### src/rtl/lsu_mem_stage.sv
// Memory-access stage between execute and writeback: runs RV32I loads/stores over a
// variable-latency req/ack data port and emits one registered writeback record per instruction.
module lsu_mem_stage #(
    parameter int TIMEOUT_CYC = 255,
    parameter int CNT_W       = 8
) (
    input  logic        clk,
    input  logic        rst_n,
    input  logic        ex_valid,
    output logic        ex_ready,
    input  logic [31:0] ex_inst,
    input  logic [31:0] ex_result,
    input  logic [31:0] ex_rs2_data,
    output logic        dmem_req,
    output logic        dmem_we,
    output logic [31:0] dmem_addr,
    output logic [31:0] dmem_wdata,
    output logic [3:0]  dmem_wstrb,
    input  logic        dmem_ack,
    input  logic [31:0] dmem_rdata,
    output logic        wb_valid,
    output logic        wb_we,
    output logic [4:0]  wb_rd,
    output logic [31:0] wb_data,
    output logic        exc_misalign,
    output logic        exc_timeout
);
    localparam logic [6:0] OPC_LOAD    = 7'b0000011;
    localparam logic [6:0] OPC_STORE   = 7'b0100011;
    localparam logic [6:0] OPC_ALU     = 7'b0110011;
    localparam logic [6:0] OPC_ALU_IMM = 7'b0010011;
    localparam logic [6:0] OPC_LUI     = 7'b0110111;
    localparam logic [6:0] OPC_AUIPC   = 7'b0010111;
    localparam logic [CNT_W-1:0] TIMEOUT_VAL = CNT_W'(TIMEOUT_CYC);

    typedef enum logic {IDLE, ACCESS} state_t;

    state_t           state;
    logic [CNT_W-1:0] cnt;
    logic [CNT_W-1:0] cnt_inc;
    logic [31:0]      acc_addr;
    logic [2:0]       acc_funct3;
    logic [4:0]       acc_rd;
    logic             acc_load;

    logic [6:0]  opcode;
    logic [2:0]  funct3;
    logic [4:0]  rd;
    logic        unused_inst_bits;
    logic        is_load;
    logic        is_store;
    logic        writes_rd;
    logic        access_ok;
    logic [31:0] st_wdata;
    logic [3:0]  st_wstrb;
    logic [7:0]  ld_byte;
    logic [15:0] ld_half;
    logic [31:0] ld_data;

    assign opcode           = ex_inst[6:0];
    assign rd               = ex_inst[11:7];
    assign funct3           = ex_inst[14:12];
    assign unused_inst_bits = ^ex_inst[31:15];
    assign ex_ready         = (state == IDLE);
    assign cnt_inc          = cnt + 1'b1;

    // Decode, alignment check and store lane steering for the incoming instruction.
    always_comb begin
        is_load   = (opcode == OPC_LOAD);
        is_store  = (opcode == OPC_STORE);
        writes_rd = (opcode == OPC_ALU) || (opcode == OPC_ALU_IMM) ||
                    (opcode == OPC_LUI) || (opcode == OPC_AUIPC);
        access_ok = 1'b0;
        st_wdata  = ex_rs2_data;
        st_wstrb  = 4'b1111;
        case (funct3)
            3'b000: begin
                access_ok = 1'b1;
                st_wdata  = {4{ex_rs2_data[7:0]}};
                st_wstrb  = 4'b0001 << ex_result[1:0];
            end
            3'b001: begin
                access_ok = ~ex_result[0];
                st_wdata  = {2{ex_rs2_data[15:0]}};
                st_wstrb  = 4'b0011 << ex_result[1:0];
            end
            3'b010:  access_ok = (ex_result[1:0] == 2'b00);
            3'b100:  access_ok = is_load;
            3'b101:  access_ok = is_load & ~ex_result[0];
            default: access_ok = 1'b0;
        endcase
    end

    // Load lane extraction from the returned word using the latched address.
    always_comb begin
        ld_byte = dmem_rdata[{acc_addr[1:0], 3'b000} +: 8];
        ld_half = dmem_rdata[{acc_addr[1], 4'b0000} +: 16];
        case (acc_funct3)
            3'b000:  ld_data = {{24{ld_byte[7]}}, ld_byte};
            3'b001:  ld_data = {{16{ld_half[15]}}, ld_half};
            3'b100:  ld_data = {24'h0, ld_byte};
            3'b101:  ld_data = {16'h0, ld_half};
            default: ld_data = dmem_rdata;
        endcase
    end

    always_ff @(posedge clk or negedge rst_n) begin
        if (!rst_n) begin
            state        <= IDLE;
            cnt          <= '0;
            acc_addr     <= '0;
            acc_funct3   <= '0;
            acc_rd       <= '0;
            acc_load     <= 1'b0;
            dmem_req     <= 1'b0;
            dmem_we      <= 1'b0;
            dmem_addr    <= '0;
            dmem_wdata   <= '0;
            dmem_wstrb   <= '0;
            wb_valid     <= 1'b0;
            wb_we        <= 1'b0;
            wb_rd        <= '0;
            wb_data      <= '0;
            exc_misalign <= 1'b0;
            exc_timeout  <= 1'b0;
        end else begin
            wb_valid     <= 1'b0;
            exc_misalign <= 1'b0;
            exc_timeout  <= 1'b0;
            case (state)
                IDLE: begin
                    if (ex_valid) begin
                        wb_rd <= rd;
                        if (is_load || is_store) begin
                            if (access_ok) begin
                                state      <= ACCESS;
                                cnt        <= '0;
                                dmem_req   <= 1'b1;
                                dmem_we    <= is_store;
                                dmem_addr  <= {ex_result[31:2], 2'b00};
                                dmem_wdata <= st_wdata;
                                dmem_wstrb <= is_store ? st_wstrb : 4'b0000;
                                acc_addr   <= ex_result;
                                acc_funct3 <= funct3;
                                acc_rd     <= rd;
                                acc_load   <= is_load;
                            end else begin
                                wb_valid     <= 1'b1;
                                wb_we        <= 1'b0;
                                wb_data      <= ex_result;
                                exc_misalign <= 1'b1;
                            end
                        end else begin
                            wb_valid <= 1'b1;
                            wb_we    <= writes_rd && (rd != 5'd0);
                            wb_data  <= ex_result;
                        end
                    end
                end
                ACCESS: begin
                    // An ack arriving in the expiry cycle still completes the access.
                    if (dmem_ack) begin
                        state    <= IDLE;
                        dmem_req <= 1'b0;
                        wb_valid <= 1'b1;
                        wb_we    <= acc_load && (acc_rd != 5'd0);
                        wb_data  <= acc_load ? ld_data : acc_addr;
                    end else if ((TIMEOUT_CYC != 0) && (cnt_inc == TIMEOUT_VAL)) begin
                        state       <= IDLE;
                        dmem_req    <= 1'b0;
                        wb_valid    <= 1'b1;
                        wb_we       <= 1'b0;
                        wb_data     <= acc_addr;
                        exc_timeout <= 1'b1;
                    end else begin
                        cnt <= cnt_inc;
                    end
                end
                default: state <= IDLE;
            endcase
        end
    end
endmodule

### config.mk
export PLATFORM = ihp-sg13g2
export DESIGN_NAME = lsu_mem_stage
export DESIGN_NICKNAME = d
export VERILOG_FILES = /design/src/rtl/lsu_mem_stage.sv
export SDC_FILE = /design/constraint.sdc
export NUM_CORES = 1
export LEC_CHECK = 0
export BUFFER_PORTS_ARGS = -buffer_cell sg13g2_buf_2
export CORE_ASPECT_RATIO = 1.5
export CORE_MARGIN = 20
export CORE_UTILIZATION = 40
export CTS_CLUSTER_SIZE = 5
export DETAILED_ROUTE_END_ITERATION = 6
export PLACE_DENSITY = 0.65
export SETUP_SLACK_MARGIN = 0.02
export SLEW_MARGIN = 10
export SYNTH_ARGS = -nofsm -noshare
export SYNTH_HDL_FRONTEND = slang
export SYNTH_SLANG_ARGS = --single-unit
### constraint.sdc
create_clock -name clk -period 2.4 [get_ports clk]
set_input_delay 0.24 -clock clk [delete_from_list [all_inputs] [get_ports clk]]
set_output_delay 0.24 -clock clk [all_outputs]
set_load 0.005 [all_outputs]
# Word-level counts from Yosys, hierarchy flattened
# Index checks and enable logic that the tools add are counted.
totals:
  register_bits: 159
  inputBits: 132
  out_inout_bits: 112
  wordCells: 108
classes:
  addsub: 1
  eq_ne: 21
  n_shift: 4
  muxes: 46
  n_bitwise: 3
  reduce_logical: 16
ops:
  columns: ["cell", "n"]
  rows:
  - ["$mux 32", 6]
  - ["$pmux 32 s2", 2]
  - ["$pmux 32 s4", 1]
  - ["$mux 8", 5]
  - ["$shiftx 32x6->16", 1]
  - ["$shiftx 32x6->8", 1]
  - ["$mux 1", 24]
  - ["$eq 7x6->1 const B", 3]
  - ["$pmux 8 s2", 1]
  - ["$eq 7x5->1 const B", 2]
  - ["$eq 3x3->1 const B", 4]
  - ["$reduce_bool 5->1", 2]
  - ["$add 8x1->8 const B", 1]
  - ["$eq 8x8->1 const B", 1]
  - ["$pmux 1 s2", 4]
  - ["$pmux 4 s2", 1]
  - ["$reduce_and 4->1", 2]
  - ["$eq 7x2->1 const B", 1]
  - ["$eq 3x1->1 const B", 2]
  - ["$logic_not 3->1", 2]
  - ["$ne 2x2->1 const B", 3]
  - ["$pmux 1 s5", 1]
  - ["$reduce_and 5->1", 1]
  - ["$logic_or 1x1->1", 4]
  - ["13 further kinds", 16]

# Longest topological paths before layout
# Gate-level depths: netlist of run 1.
depth:
  word_depth: 8
  depth_mapped: 12
  depth_no_buf: 7

# Worst setup path before layout of run 1
# Ideal clock, no wire load.
synth_path:
  path_type: "input -> register"
  startpoint: "input ex_result[0]"
  endpoint: "register wb_data[2]"
  setup_ps: 122
  t_arrival_ps: 1207
  path_slack_ps: 1071
  cell_stages: 11
  cell_sequence: "buf_4 -> a221oi_1 -> or2_1 -> buf_2 -> a22oi_1 -> buf_8 -> nand2b_2 -> buf_8 -> inv_16 -> buf_16 -> mux2_1"
synth_between:
  elab_chain_cells: 5
synth_rtl:
  columns: ["element", "line_no", "rtl"]
  rows:
  - ["start, declared", "12", "input logic [31:0] ex_result,"]
  - ["$not 1->1", "83, 89", null]
  - ["$and 1x1->1", "89", "3'b101: access_ok = is_load & ~ex_result[0];"]
  - ["$pmux 1 s5 (*)", "76", "case (funct3)"]
  - ["$ne 3x3->1 (no line) (*)", null, null]
  - ["$reduce_and 3->1 (no line) (*)", null, null]
  - ["end signal, assigned", "150", "wb_data <= ex_result;"]
  - ["end signal, assigned", "156", "wb_data <= ex_result;"]
  - ["end signal, assigned", "167", "wb_data <= acc_load ? ld_data : acc_addr;"]
  - ["end, declared", "24", "output logic [31:0] wb_data,"]
# Mark *: on every way between the ends. The rest lies on a longest branch, timed or not.
# A chain may end at the register's enable or synchronous reset.

# Worst setup path in the final report of run 1
layout_path:
  startpoint: "register cnt[2]"
  endpoint: "register wb_we"
layout_between:
  elab_chain_cells: 4
layout_rtl:
  columns: ["element", "line_no", "rtl"]
  rows:
  - ["start, declared", "39", "logic [CNT_W-1:0] cnt;"]
  - ["start signal, assigned", "176", "cnt <= cnt_inc;"]
  - ["$add 8x1->8", "65", "assign cnt_inc = cnt + 1'b1;"]
  - ["$eq 8x8->1", "168", "end else if ((TIMEOUT_CYC != 0) && (cnt_inc == TIMEOUT_VAL)) begin"]
  - ["$ne 3x2->1 (no line)", null, null]
  - ["$reduce_and 3->1 (no line)", null, null]
  - ["end signal, assigned", "155", "wb_we <= writes_rd && (rd != 5'd0);"]
  - ["end signal, assigned", "166", "wb_we <= acc_load && (acc_rd != 5'd0);"]
  - ["end, declared", "22", "output logic wb_we,"]
# No other way between the ends.

==> results of run 1 <==
==> cell families (layout without fill, tap and decap cells) <==
group                  after synthesis  in the layout
buffers and inverters              140            408
and+or+nand+nor                    196            196
muxes                               69             69
other                                1              2
AOI/OAI and AO/OA                  255            255
DFF                                129            129
==> per-stage QoR <==
stage          util, %  hold slack [ns]  instance area, um^2  total power, uW
4_1_cts           51.6           0.0494                16300             6430
3_3_place_gp      46.8            0.274                14800             3660
5_1_grt           51.6           0.0456                16300             6590
3_5_place_dp      46.8            0.278                14800             3670
2_1_floorplan        -            0.270                13000             3380
6_report          51.6           0.0731                16300             6390
==> layout make-up <==
| type | instances | area (um^2) | area share (%) |
|---|---|---|---|
| sequential | 129 | 6320 | 38.8 |
| multi-input combinational | 520 | 5450 | 33.5 |
| timing repair buffer | 318 | 2730 | 16.8 |
| clock buffer | 49 | 1500 | 9.24 |
| inverter | 40 | 247 | 1.52 |
| tie | 2 | 14.5 | 0.0892 |
| clock inverter | 1 | 5.44 | 0.0335 |
==> worst max-delay path: stages (launching register included) <==
cell and delay [ns]:
dfrbpq_1 0.23, and4_1 0.20, nand4_1 0.17, a22oi_1 0.30
nand2b_2 0.27, inv_16 0.06, buf_1 0.22, mux2_1 0.21
==> flip-flops by register name, summed over array words and instances (netlist names), 3 cells and up <==
name        flops
wb_data        32
dmem_wstrb      4
acc_rd          5
acc_addr       32
dmem_wdata     32
cnt             8
acc_funct3      3
wb_rd           5
==> synth_stat cells, types with 10 or more instances <==
cell,instances,area share [%]
nand2_1,39,2.2
nand3_1,12,0.84
o21ai_1,96,6.7
buf_1,75,4.2
nand4_1,18,1.5
nor2b_1,38,2.7
buf_2,12,0.84
dfrbpq_1,129,49
nor2_1,43,2.4
mux2_1,69,9.7
inv_1,39,1.6
a22oi_1,45,3.8
nand2b_1,12,0.84
a221oi_1,10,1.1
a21oi_1,102,7.1
==> per-layer routing <==
layer	wire (um)	global-route usage [%]
Metal5	54	0
Metal2	16800	22.0
Metal4	1810	0.491
Metal3	15200	14.5
==> power groups by stage <==
stage | sequential (uW) | clock [uW] | combinational [uW]
4_1_cts | 3140 | 2780 | 513
5_1_grt | 3150 | 2880 | 562
6_report | 3140 | 2750 | 511
3_5_place_dp | 3160 | 0 | 513
3_3_place_gp | 3160 | 0 | 504
2_1_floorplan | 3140 | 0 | 246
==> worst max-delay path by stage <==
| stage | start | slack, ns | end |
|---|---|---|---|
| 2_1_floorplan | ex_result[0] | 1.07 | wb_data[2] |
| 3_3_place_gp | cnt[2] | 0.62 | wb_data[4] |
| 3_5_place_dp | ex_inst[12] | 0.58 | wb_we |
| 4_1_cts | cnt[2] | 0.60 | wb_we |
| 5_1_grt | cnt[2] | 0.46 | wb_data[21] |
| 6_report | cnt[2] | 0.61 | wb_we |
==> flow_metrics.env, run 1 <==
export IMPL_finalHoldViolations=0
export IMPL_grt_pass1_vias=6629
export IMPL_synthFlopType="dfrbpq_1"
export IMPL_cts_hold_buf=0
export IMPL_nets=1192
export IMPL_critPathMaxFanout=8
export IMPL_dp_slack_ns=0.582
export IMPL_die_w_um=187
export IMPL_synth_compound_area_share_pct=19.0
export IMPL_rrSetupSlack_ns=0.61
export IMPL_die_area_um2=48700
export IMPL_gp_congestion=0.603
export IMPL_period_share_pct=74.7
export IMPL_dr_pass1_iters=4
export IMPL_grt_usage_pct=9.08
export IMPL_die_h_um=260
export IMPL_grt_pass1_wl_mm=49.1
export IMPL_swShare_pct=17.3
export IMPL_wl_mm=33.9
export IMPL_r2r_cells=7
export IMPL_core_region_area_um2=31500
export IMPL_cts_tree="done"
export IMPL_rows=57
export IMPL_routed_via_count=6707
export IMPL_synthSimpleGateAreaFrac_pct=13.4
export IMPL_cts_sinks=129
export IMPL_synth_warnings=1
export IMPL_syn_to_final_growth_pct=25.6
export IMPL_fin_crit_ns=1.79
export IMPL_synth_comb_area_leader="compound AO/OA/AOI/OAI gates"
export IMPL_synthMuxAreaShare_pct=9.67
export IMPL_final_fill_count=1825
export IMPL_p_clk_share_pct=42.9
export IMPL_first_iter_violations=421
export IMPL_syn_area_um2=13000
export IMPL_critPathRequiredTime_ns=2.64
export IMPL_ant_nets=0
export IMPL_rr_endpoint="wb_we"
export IMPL_ys_seq_area_share_pct=48.8
export IMPL_cts_buffers=49
export IMPL_outcome="complete, but fails checks"
export IMPL_cts_clk_slew_worst_paths_ns=0.03
export IMPL_grt_ovfl_total=0
export IMPL_rr_startpoint="cnt[2]"
export IMPL_drc=0
export IMPL_diodes=0
export IMPL_min_path_cells=3
export IMPL_finalMaxSlewViolations=0
export IMPL_critPathKind="reg2reg"
export IMPL_cp_end_kind="register"
export IMPL_synth_cell_types=33
export IMPL_portBuffers=224
export IMPL_clock_fmax_mhz=558
export IMPL_drive_gt1_share_pct=26.8
export IMPL_start_util_pct=41.1
export IMPL_hold_class="in2reg"
export IMPL_drv_fanout=1
export IMPL_layout_common_cells="229 x buf_2, 129 x dfrbpq_1, 102 x a21oi_1"
export IMPL_min_to="acc_addr[13]"
export IMPL_setup_viol=0
export IMPL_seqPwrFrac_pct=49.1
export IMPL_fin_worst_skew_ns=0.00453
export IMPL_grt_max_degree=17
export IMPL_cp_start_kind="register"
export IMPL_taps=0
export IMPL_switching_power_uw=1110
export IMPL_setup_ws_ns=0.607
export IMPL_postSynthCellCount=790
export IMPL_ir_worst_vdd_mv=8.62
export IMPL_cts_htree_levels=5
export IMPL_yosys_area_share_xor_xnor_pct=0
export IMPL_place_inst=1009
export IMPL_tightestPinTransition_ns=0.446
export IMPL_clkLatencyLatePin_ns=0.36
export IMPL_antenna_found_initial=0
export IMPL_p_int_uw=5290
export IMPL_p_leak_uw=1.06
export IMPL_instances_no_fill=1059
export IMPL_io_pins=244
export IMPL_power_density_nw_per_um2=393
export IMPL_cap_viol_max_count=0
export IMPL_vias_per_cell=6.33
export IMPL_final_common_cell="buf_2"
export IMPL_timing_setup_tns_ns=0
export IMPL_violations="fanout limit"
export IMPL_postCtsSetupBuffers=0
export IMPL_max_slew_margin_pct=82.2
export IMPL_root_buffer="buf_8"
export IMPL_comb_power_share_pct=8.0
export IMPL_ys_seq_elements=129
export IMPL_rsz0062_at_grt="no"
export IMPL_min_delay_start="ex_result[13]"
export IMPL_clock_path_buffers=3
export IMPL_dpl_hpwl_mm=28.1
export IMPL_cp_data_arrival_time_ns=2.03
export IMPL_syn_area_per_cell_um2=16.4
export IMPL_wl_per_cell_um=32.0
export IMPL_cts_resized=0
Power figures use the tool's default switching activity.
==> run 2, diff against run 1 <==
--- a/config.mk
+++ b/config.mk
@@ -11,7 +11,7 @@
 export CORE_UTILIZATION = 40
 export CTS_CLUSTER_SIZE = 5
 export DETAILED_ROUTE_END_ITERATION = 6
-export PLACE_DENSITY = 0.65
+export PLACE_DENSITY = 0.67
 export SETUP_SLACK_MARGIN = 0.02
 export SLEW_MARGIN = 10
 export SYNTH_ARGS = -nofsm -noshare
==> constraint.sdc (replaced) <==
create_clock -name clk -period 1.5 [get_ports clk]
set_input_delay 0.15 -clock clk [delete_from_list [all_inputs] [get_ports clk]]
set_output_delay 0.15 -clock clk [all_outputs]
set_load 0.005 [all_outputs]
==> flow_metrics.env, run 2 (synthesis results as in run 1) <==
export IMPL_cts_sinks=129
export IMPL_place_inst=1032
export IMPL_start_util_pct=41.1
export IMPL_clock_fmax_mhz=735
export IMPL_rsz0062_at_grt="no"
export IMPL_root_buffer="buf_8"
export IMPL_dpl_hpwl_mm=28.2
export IMPL_r2r_cells=10
export IMPL_cts_tree="done"
export IMPL_timing_setup_tns_ns=0
export IMPL_grt_max_degree=17
export IMPL_nets=1264
export IMPL_drc=0
export IMPL_metal3_usage_pct=14.9
export IMPL_rows=57
export IMPL_violations="fanout limit"
export IMPL_critPathKind="in2reg"
export IMPL_placed_cell_area_um2=15000
export IMPL_max_slew_margin_pct=87.6
export IMPL_fin_worst_skew_ns=0.0239
export IMPL_dr_pass1_iters=4
export IMPL_clock_path_buffers=3
export IMPL_vias_per_cell=6.23
export IMPL_grt_busiest_layer="Metal2"
export IMPL_setup_viol=0
export IMPL_syn_to_final_growth_pct=33.8
export IMPL_cts_htree_levels=5
export IMPL_fin_crit_ns=1.36
export IMPL_ant_nets=0
export IMPL_drive_gt1_share_pct=27.9
export IMPL_cp_data_arrival_time_ns=1.60
export IMPL_drv_fanout=1
export IMPL_cp_startpoint="ex_inst[12]"
export IMPL_first_iter_violations=362
export IMPL_min_path_cells=3
export IMPL_cap_viol_max_count=0
export IMPL_grt_usage_pct=9.55
export IMPL_period_share_pct=90.7
export IMPL_final_fill_count=1732
export IMPL_min_to="acc_addr[9]"
export IMPL_min_delay_start="ex_result[9]"
export IMPL_core_region_area_um2=31500
export IMPL_seqCellArea_um2=6320
export IMPL_multiInputGateArea_um2=5450
export IMPL_instances_no_fill=1131
export IMPL_metal2_usage_pct=23.7
export IMPL_portBuffers=224
export IMPL_setup_ws_ns=0.139
export IMPL_io_pins=244
export IMPL_dp_slack_ns=0.0436
export IMPL_power_density_nw_per_um2=599
export IMPL_tightestPinTransition_ns=0.310
export IMPL_rrSetupSlack_ns=0.15
export IMPL_wl_mm=35.5
export IMPL_rr_startpoint="cnt[4]"
export IMPL_clkLatencyLatePin_ns=0.37
export IMPL_rr_endpoint="wb_data[18]"
export IMPL_grt_pass1_wl_mm=52.0
export IMPL_cp_start_kind="input port"
export IMPL_cts_clk_slew_worst_paths_ns=0.02
export IMPL_finalHoldViolations=0
export IMPL_postLayoutCellArea_um2=17300
export IMPL_taps=0
export IMPL_largestRegisters="acc_addr x32, dmem_wdata x32, wb_data x32"
export IMPL_p_leak_uw=1.02
export IMPL_die_area_um2=48700
export IMPL_critPathRequiredTime_ns=1.74
export IMPL_p_total_uw=10400
export IMPL_cts_buffers=49
export IMPL_wl_per_cell_um=31.4
export IMPL_hold_class="in2reg"
export IMPL_critPathMaxFanout=8
export IMPL_cp_end_kind="register"
export IMPL_ir_worst_vdd_mv=14.2
export IMPL_layout_common_cells="252 x buf_2, 128 x dfrbpq_1, 102 x a21oi_1"
export IMPL_grt_util_metal4_pct=0.447
export IMPL_routed_via_count=7043
export IMPL_outcome="complete, but fails checks"
export IMPL_die_h_um=260
export IMPL_finalMaxSlewViolations=0
export IMPL_gp_congestion=0.587
export IMPL_final_common_cell="buf_2"
export IMPL_grt_ovfl_total=0
export IMPL_diodes=0
export IMPL_die_w_um=187
export IMPL_antenna_found_initial=0
export IMPL_grt_pass1_vias=7107
-- run 2: cell types whose count changed in the layout (fill, tap and decap cells not counted) --
cell           previous run  this run
dfrbpq_2                  0         1
buf_4                     1         6
buf_2                   229       252
dfrbpq_1                129       128
dlygate4sd3_1             0        46
buf_8                    33        35
buf_1                    88        84
-- run 2: how the worst max path moves through the flow --
| stage | depth (start not counted) | slack (ns) | to |
|---|---|---|---|
| after floorplan | 10 | 0.20 | wb_data[2] |
| after global placement | 7 | 0.09 | wb_data[4] |
| after detailed placement | 7 | 0.04 | wb_data[4] |
| after CTS | 5 | 0.03 | ex_ready |
| after global routing | 10 | 0.02 | wb_data[18] |
| final | 8 | 0.14 | acc_addr[18] |
-- run 2: cell type report --
| type | count | share of cell area [%] |
|---|---|---|
| clock buffer | 49 | 8.68 |
| clock inverter | 1 | 0.0314 |
| inverter | 40 | 1.42 |
| multi-input combinational | 520 | 31.5 |
| sequential | 129 | 36.5 |
| tie | 2 | 0.0838 |
| timing repair buffer | 390 | 21.8 |
-- run 2: what timing repair did --
item | 4_1_cts | 5_1_grt
hold buffers | 44 | 2
resized for setup | 1 | 6
endpoints found under the setup margin | 1 | 44
pin swaps | 0 | 4
endpoints found under the hold margin | 54 | 2
setup buffers | 0 | 3
-- run 2: metrics by stage --
step | hold WS (ns) | util [%]
floorplan | 0.246 | -
global placement | 0.273 | 47.5
detailed placement | 0.280 | 47.6
CTS | 0.00350 | 54.6
global route | 0.0000678 | 54.9
finish | 0.0104 | 54.9
-- run 2: per-layer routing --
| metal | vias to the layer above | wire length [um] |
|---|---|---|
| Metal1 | 3539 | - |
| Metal2 | 3247 | 18100 |
| Metal3 | 257 | 15700 |
| Metal4 | 0 | 1660 |
| Metal5 | - | 0 |
-- run 2: critical path: stages --
cell and delay (ns):
dlygate4sd3_1 0.37, buf_2 0.11, a221oi_1 0.20, nor2_1 0.12
nor3_2 0.12, buf_4 0.16, buf_2 0.17, mux2_1 0.19
-- run 2: power by group --
group	switching [uW]	internal [uW]	total, uW
combinational	443	469	912
clock	1270	3160	4430
sequential	114	4910	5030
==> run 3, diff against run 2 <==
--- a/config.mk
+++ b/config.mk
@@ -5,10 +5,12 @@
 export SDC_FILE = /design/constraint.sdc
 export NUM_CORES = 1
 export LEC_CHECK = 0
+export ABC_AREA = 1
 export BUFFER_PORTS_ARGS = -buffer_cell sg13g2_buf_2
 export CORE_ASPECT_RATIO = 1.5
 export CORE_MARGIN = 20
 export CORE_UTILIZATION = 40
+export CTS_CLUSTER_DIAMETER = 30
 export CTS_CLUSTER_SIZE = 5
 export DETAILED_ROUTE_END_ITERATION = 6
 export PLACE_DENSITY = 0.67
==> flow_metrics.env, run 3 <==
export IMPL_synthTopCellsByCount="181 x nand2_1, 129 x dfrbpq_1, 101 x o21ai_1, 85 x a21oi_1, 77 x inv_1"
export IMPL_fin_crit_ns=1.37
export IMPL_cp_start_kind="register"
export IMPL_largestRegisters="acc_addr x32, dmem_wdata x32, wb_data x32"
export IMPL_cap_viol_max_count=0
export IMPL_die_h_um=259
export IMPL_cts_buffers=49
export IMPL_synth_compound_area_share_pct=15.4
export IMPL_wl_mm=34.6
export IMPL_finalMaxSlewViolations=0
export IMPL_first_iter_violations=363
export IMPL_final_util_pct=56.0
export IMPL_critPathRequiredTime_ns=1.73
export IMPL_power_density_nw_per_um2=592
export IMPL_crit_slowest_cell="dfrbpq_2"
export IMPL_start_util_pct=40.8
export IMPL_yosysTopAreaCellShare_pct=49.2
export IMPL_layout_common_cells="245 x buf_2, 181 x nand2_1, 126 x dfrbpq_1"
export IMPL_yosys_area_share_xor_xnor_pct=0.226
export IMPL_antenna_found_initial=0
export IMPL_die_area_um2=48300
export IMPL_dpl_hpwl_mm=27.9
export IMPL_critPathMaxStageDelay_ns=0.20
export IMPL_clock_path_buffers=3
export IMPL_final_common_cell="buf_2"
export IMPL_instances_no_fill=1263
export IMPL_max_slew_margin_pct=88.3
export IMPL_grt_max_degree=17
export IMPL_diodes=0
export IMPL_clock_fmax_mhz=728
export IMPL_core_region_area_um2=31400
export IMPL_finalHoldViolations=0
export IMPL_setup_viol=0
export IMPL_ant_nets=0
export IMPL_wl_per_cell_um=27.4
export IMPL_final_fill_count=1792
export IMPL_cts_htree_levels=5
export IMPL_yosysTopAreaCell="dfrbpq_1"
export IMPL_drt_metal2_wl_mm=18.2
export IMPL_hold_class="in2reg"
export IMPL_cp_data_arrival_time_ns=1.61
export IMPL_p_total_uw=10400
export IMPL_place_inst=1152
export IMPL_cpMostUsedCell="nand2_2"
export IMPL_drv_fanout=1
export IMPL_tightestPinTransition_ns=0.294
export IMPL_cts_sinks=129
export IMPL_syn_to_final_growth_pct=37.2
export IMPL_vias_per_cell=5.65
export IMPL_violations="fanout limit"
export IMPL_placed_cell_area_um2=15100
export IMPL_p_leak_uw=0.985
export IMPL_synth_cell_types=30
export IMPL_cts_clk_slew_worst_paths_ns=0.03
export IMPL_io_pins=244
export IMPL_synthFlopType="dfrbpq_1"
export IMPL_yosysMostFrequentCell="nand2_1"
export IMPL_timing_setup_tns_ns=0
export IMPL_grt_usage_pct=9.46
export IMPL_die_w_um=186
export IMPL_nets=1396
export IMPL_path_cells="nand2_2 > nor2_2 > nand2_2 > nand2_1 > nand3_1 > nand2_2 > buf_4 > nand2_2 > nand2_2 > buf_1 > nand2_1 > o21ai_1"
export IMPL_synth_warnings=1
export IMPL_root_buffer="buf_8"
export IMPL_dr_pass1_iters=4
export IMPL_outcome="complete, but fails checks"
export IMPL_rsz0062_at_grt="yes"
export IMPL_cp_top_family="simple AND/OR/NAND/NOR gates"
export IMPL_synthSimpleGateAreaFrac_pct=23.8
export IMPL_portBuffers=224
export IMPL_drc=0
export IMPL_route_metal4_wl_mm=1.24
export IMPL_taps=0
export IMPL_synth_comb_area_leader="simple AND/OR/NAND/NOR gates"
export IMPL_cp_end_kind="register"
export IMPL_rows=57
export IMPL_period_share_pct=91.6
export IMPL_grt_ovfl_total=0
export IMPL_clkLatencyLatePin_ns=0.36
export IMPL_routed_via_count=7131
export IMPL_postSynthCellCount=892
export IMPL_syn_area_per_cell_um2=14.4
export IMPL_critPathKind="reg2reg"
export IMPL_cts_tree="done"
export IMPL_syn_area_um2=12800
export IMPL_critPathMaxFanout=8
export IMPL_grt_pass1_wl_mm=51.3
export IMPL_crit_buf_inv=2
export IMPL_ir_worst_vdd_mv=45.5
export IMPL_drive_gt1_share_pct=25.9
export IMPL_postLayoutCellArea_um2=17600
export IMPL_gp_congestion=0.604
export IMPL_grt_pass1_vias=7194
export IMPL_synthMuxAreaShare_pct=1.55
export IMPL_metal3WireLength_mm=15.1
export IMPL_fin_worst_skew_ns=0.00490
export IMPL_yosys_top_cells_area="dfrbpq_1 49%, nand2_1 10%, o21ai_1 7.1%, a21oi_1 6.0%, inv_1 3.3%"
export IMPL_ys_seq_area_share_pct=49.2
export IMPL_ys_seq_elements=129
[run 3: changes by cell type after synthesis, moves of 10 or more]
cell,before,now
inv_1,39,77
a22oi_1,45,19
a21oi_1,102,85
buf_2,12,22
mux2_1,69,11
buf_1,75,55
nand3_1,12,28
nand4_1,18,33
nand2_1,39,181
[run 3: logic make-up (layout without fill, tap and decap cells)]
logic type	count (synthesis)	count (layout)
simple gates	371	371
compound gates	211	211
buf+inv	167	537
flops	129	129
mux	11	11
xor+xnor	2	2
other cells	1	2
[run 3: routing by layer]
metal | track usage [%] | vias to the layer above | part of all wire, %
Metal1 | - | 3764 | -
Metal2 | 23.7 | 3188 | 53
Metal3 | 14.7 | 179 | 44
Metal4 | 0.261 | 0 | 3.6
Metal5 | 0 | - | 0
[run 3: area by class of cell]
class / count / area [um^2] / share of cell area, %
inverters: 79 / 435 / 2.47
multi-input cells: 595 / 5260 / 29.9
repair buffers: 408 / 4060 / 23.1
clock inverters: 1 / 5.44 / 0.0309
tie cells: 2 / 14.5 / 0.0824
flip-flops and latches: 129 / 6330 / 35.9
clock buffers: 49 / 1500 / 8.54
[run 3: per-stage QoR]
| step | setup slack, ns | hold WS [ns] |
|---|---|---|
| final | 0.126 | 0.0143 |
| after floorplan | 0.338 | 0.222 |
| after global placement | 0.0993 | 0.277 |
| after detailed placement | 0.0656 | 0.282 |
| after CTS | 0.0327 | 0.000775 |
| after global routing | 0.0111 | 0.000419 |
[run 3: what timing repair did]
action / 4_1_cts / 5_1_grt
endpoints found under the setup margin: 0 / 38
setup buffers: 0 / 4
hold endpoints to repair: 62 / 0
resized for setup: 0 / 13
hold buffers: 57 / 0
[run 3: path summary, 6_finish.rpt]
path	startpoint	endpoint	slack, ns	cells past startpoint
setup / recovery	cnt[1]	cnt[5]	0.13	12
hold / removal	ex_rs2_data[2]	dmem_wdata[2]	0.01	3
setup reg to reg	cnt[1]	cnt[5]	0.13	12
hold reg to reg	dmem_wdata[2]	dmem_wdata[2]	0.29	2
max in group asynchronous	rst_n	dmem_wstrb[1]	0.91	4
min in group asynchronous	rst_n	wb_data[12]	0.02	1
[run 3: power breakdown]
part,internal (uW),total [uW],switching (uW)
Clock,3160,4430,1280
Sequential,4900,5000,101
Combinational,499,994,495
Total,8560,10400,1870
[run 3: worst reg2reg max path, stage by stage (launching register included)]
cell and delay [ns]:
dfrbpq_2 0.20, nand2_2 0.08, nor2_2 0.10, nand2_2 0.07
nand2_1 0.05, nand3_1 0.13, nand2_2 0.08, buf_4 0.13
nand2_2 0.05, nand2_2 0.06, buf_1 0.17, nand2_1 0.08
o21ai_1 0.04
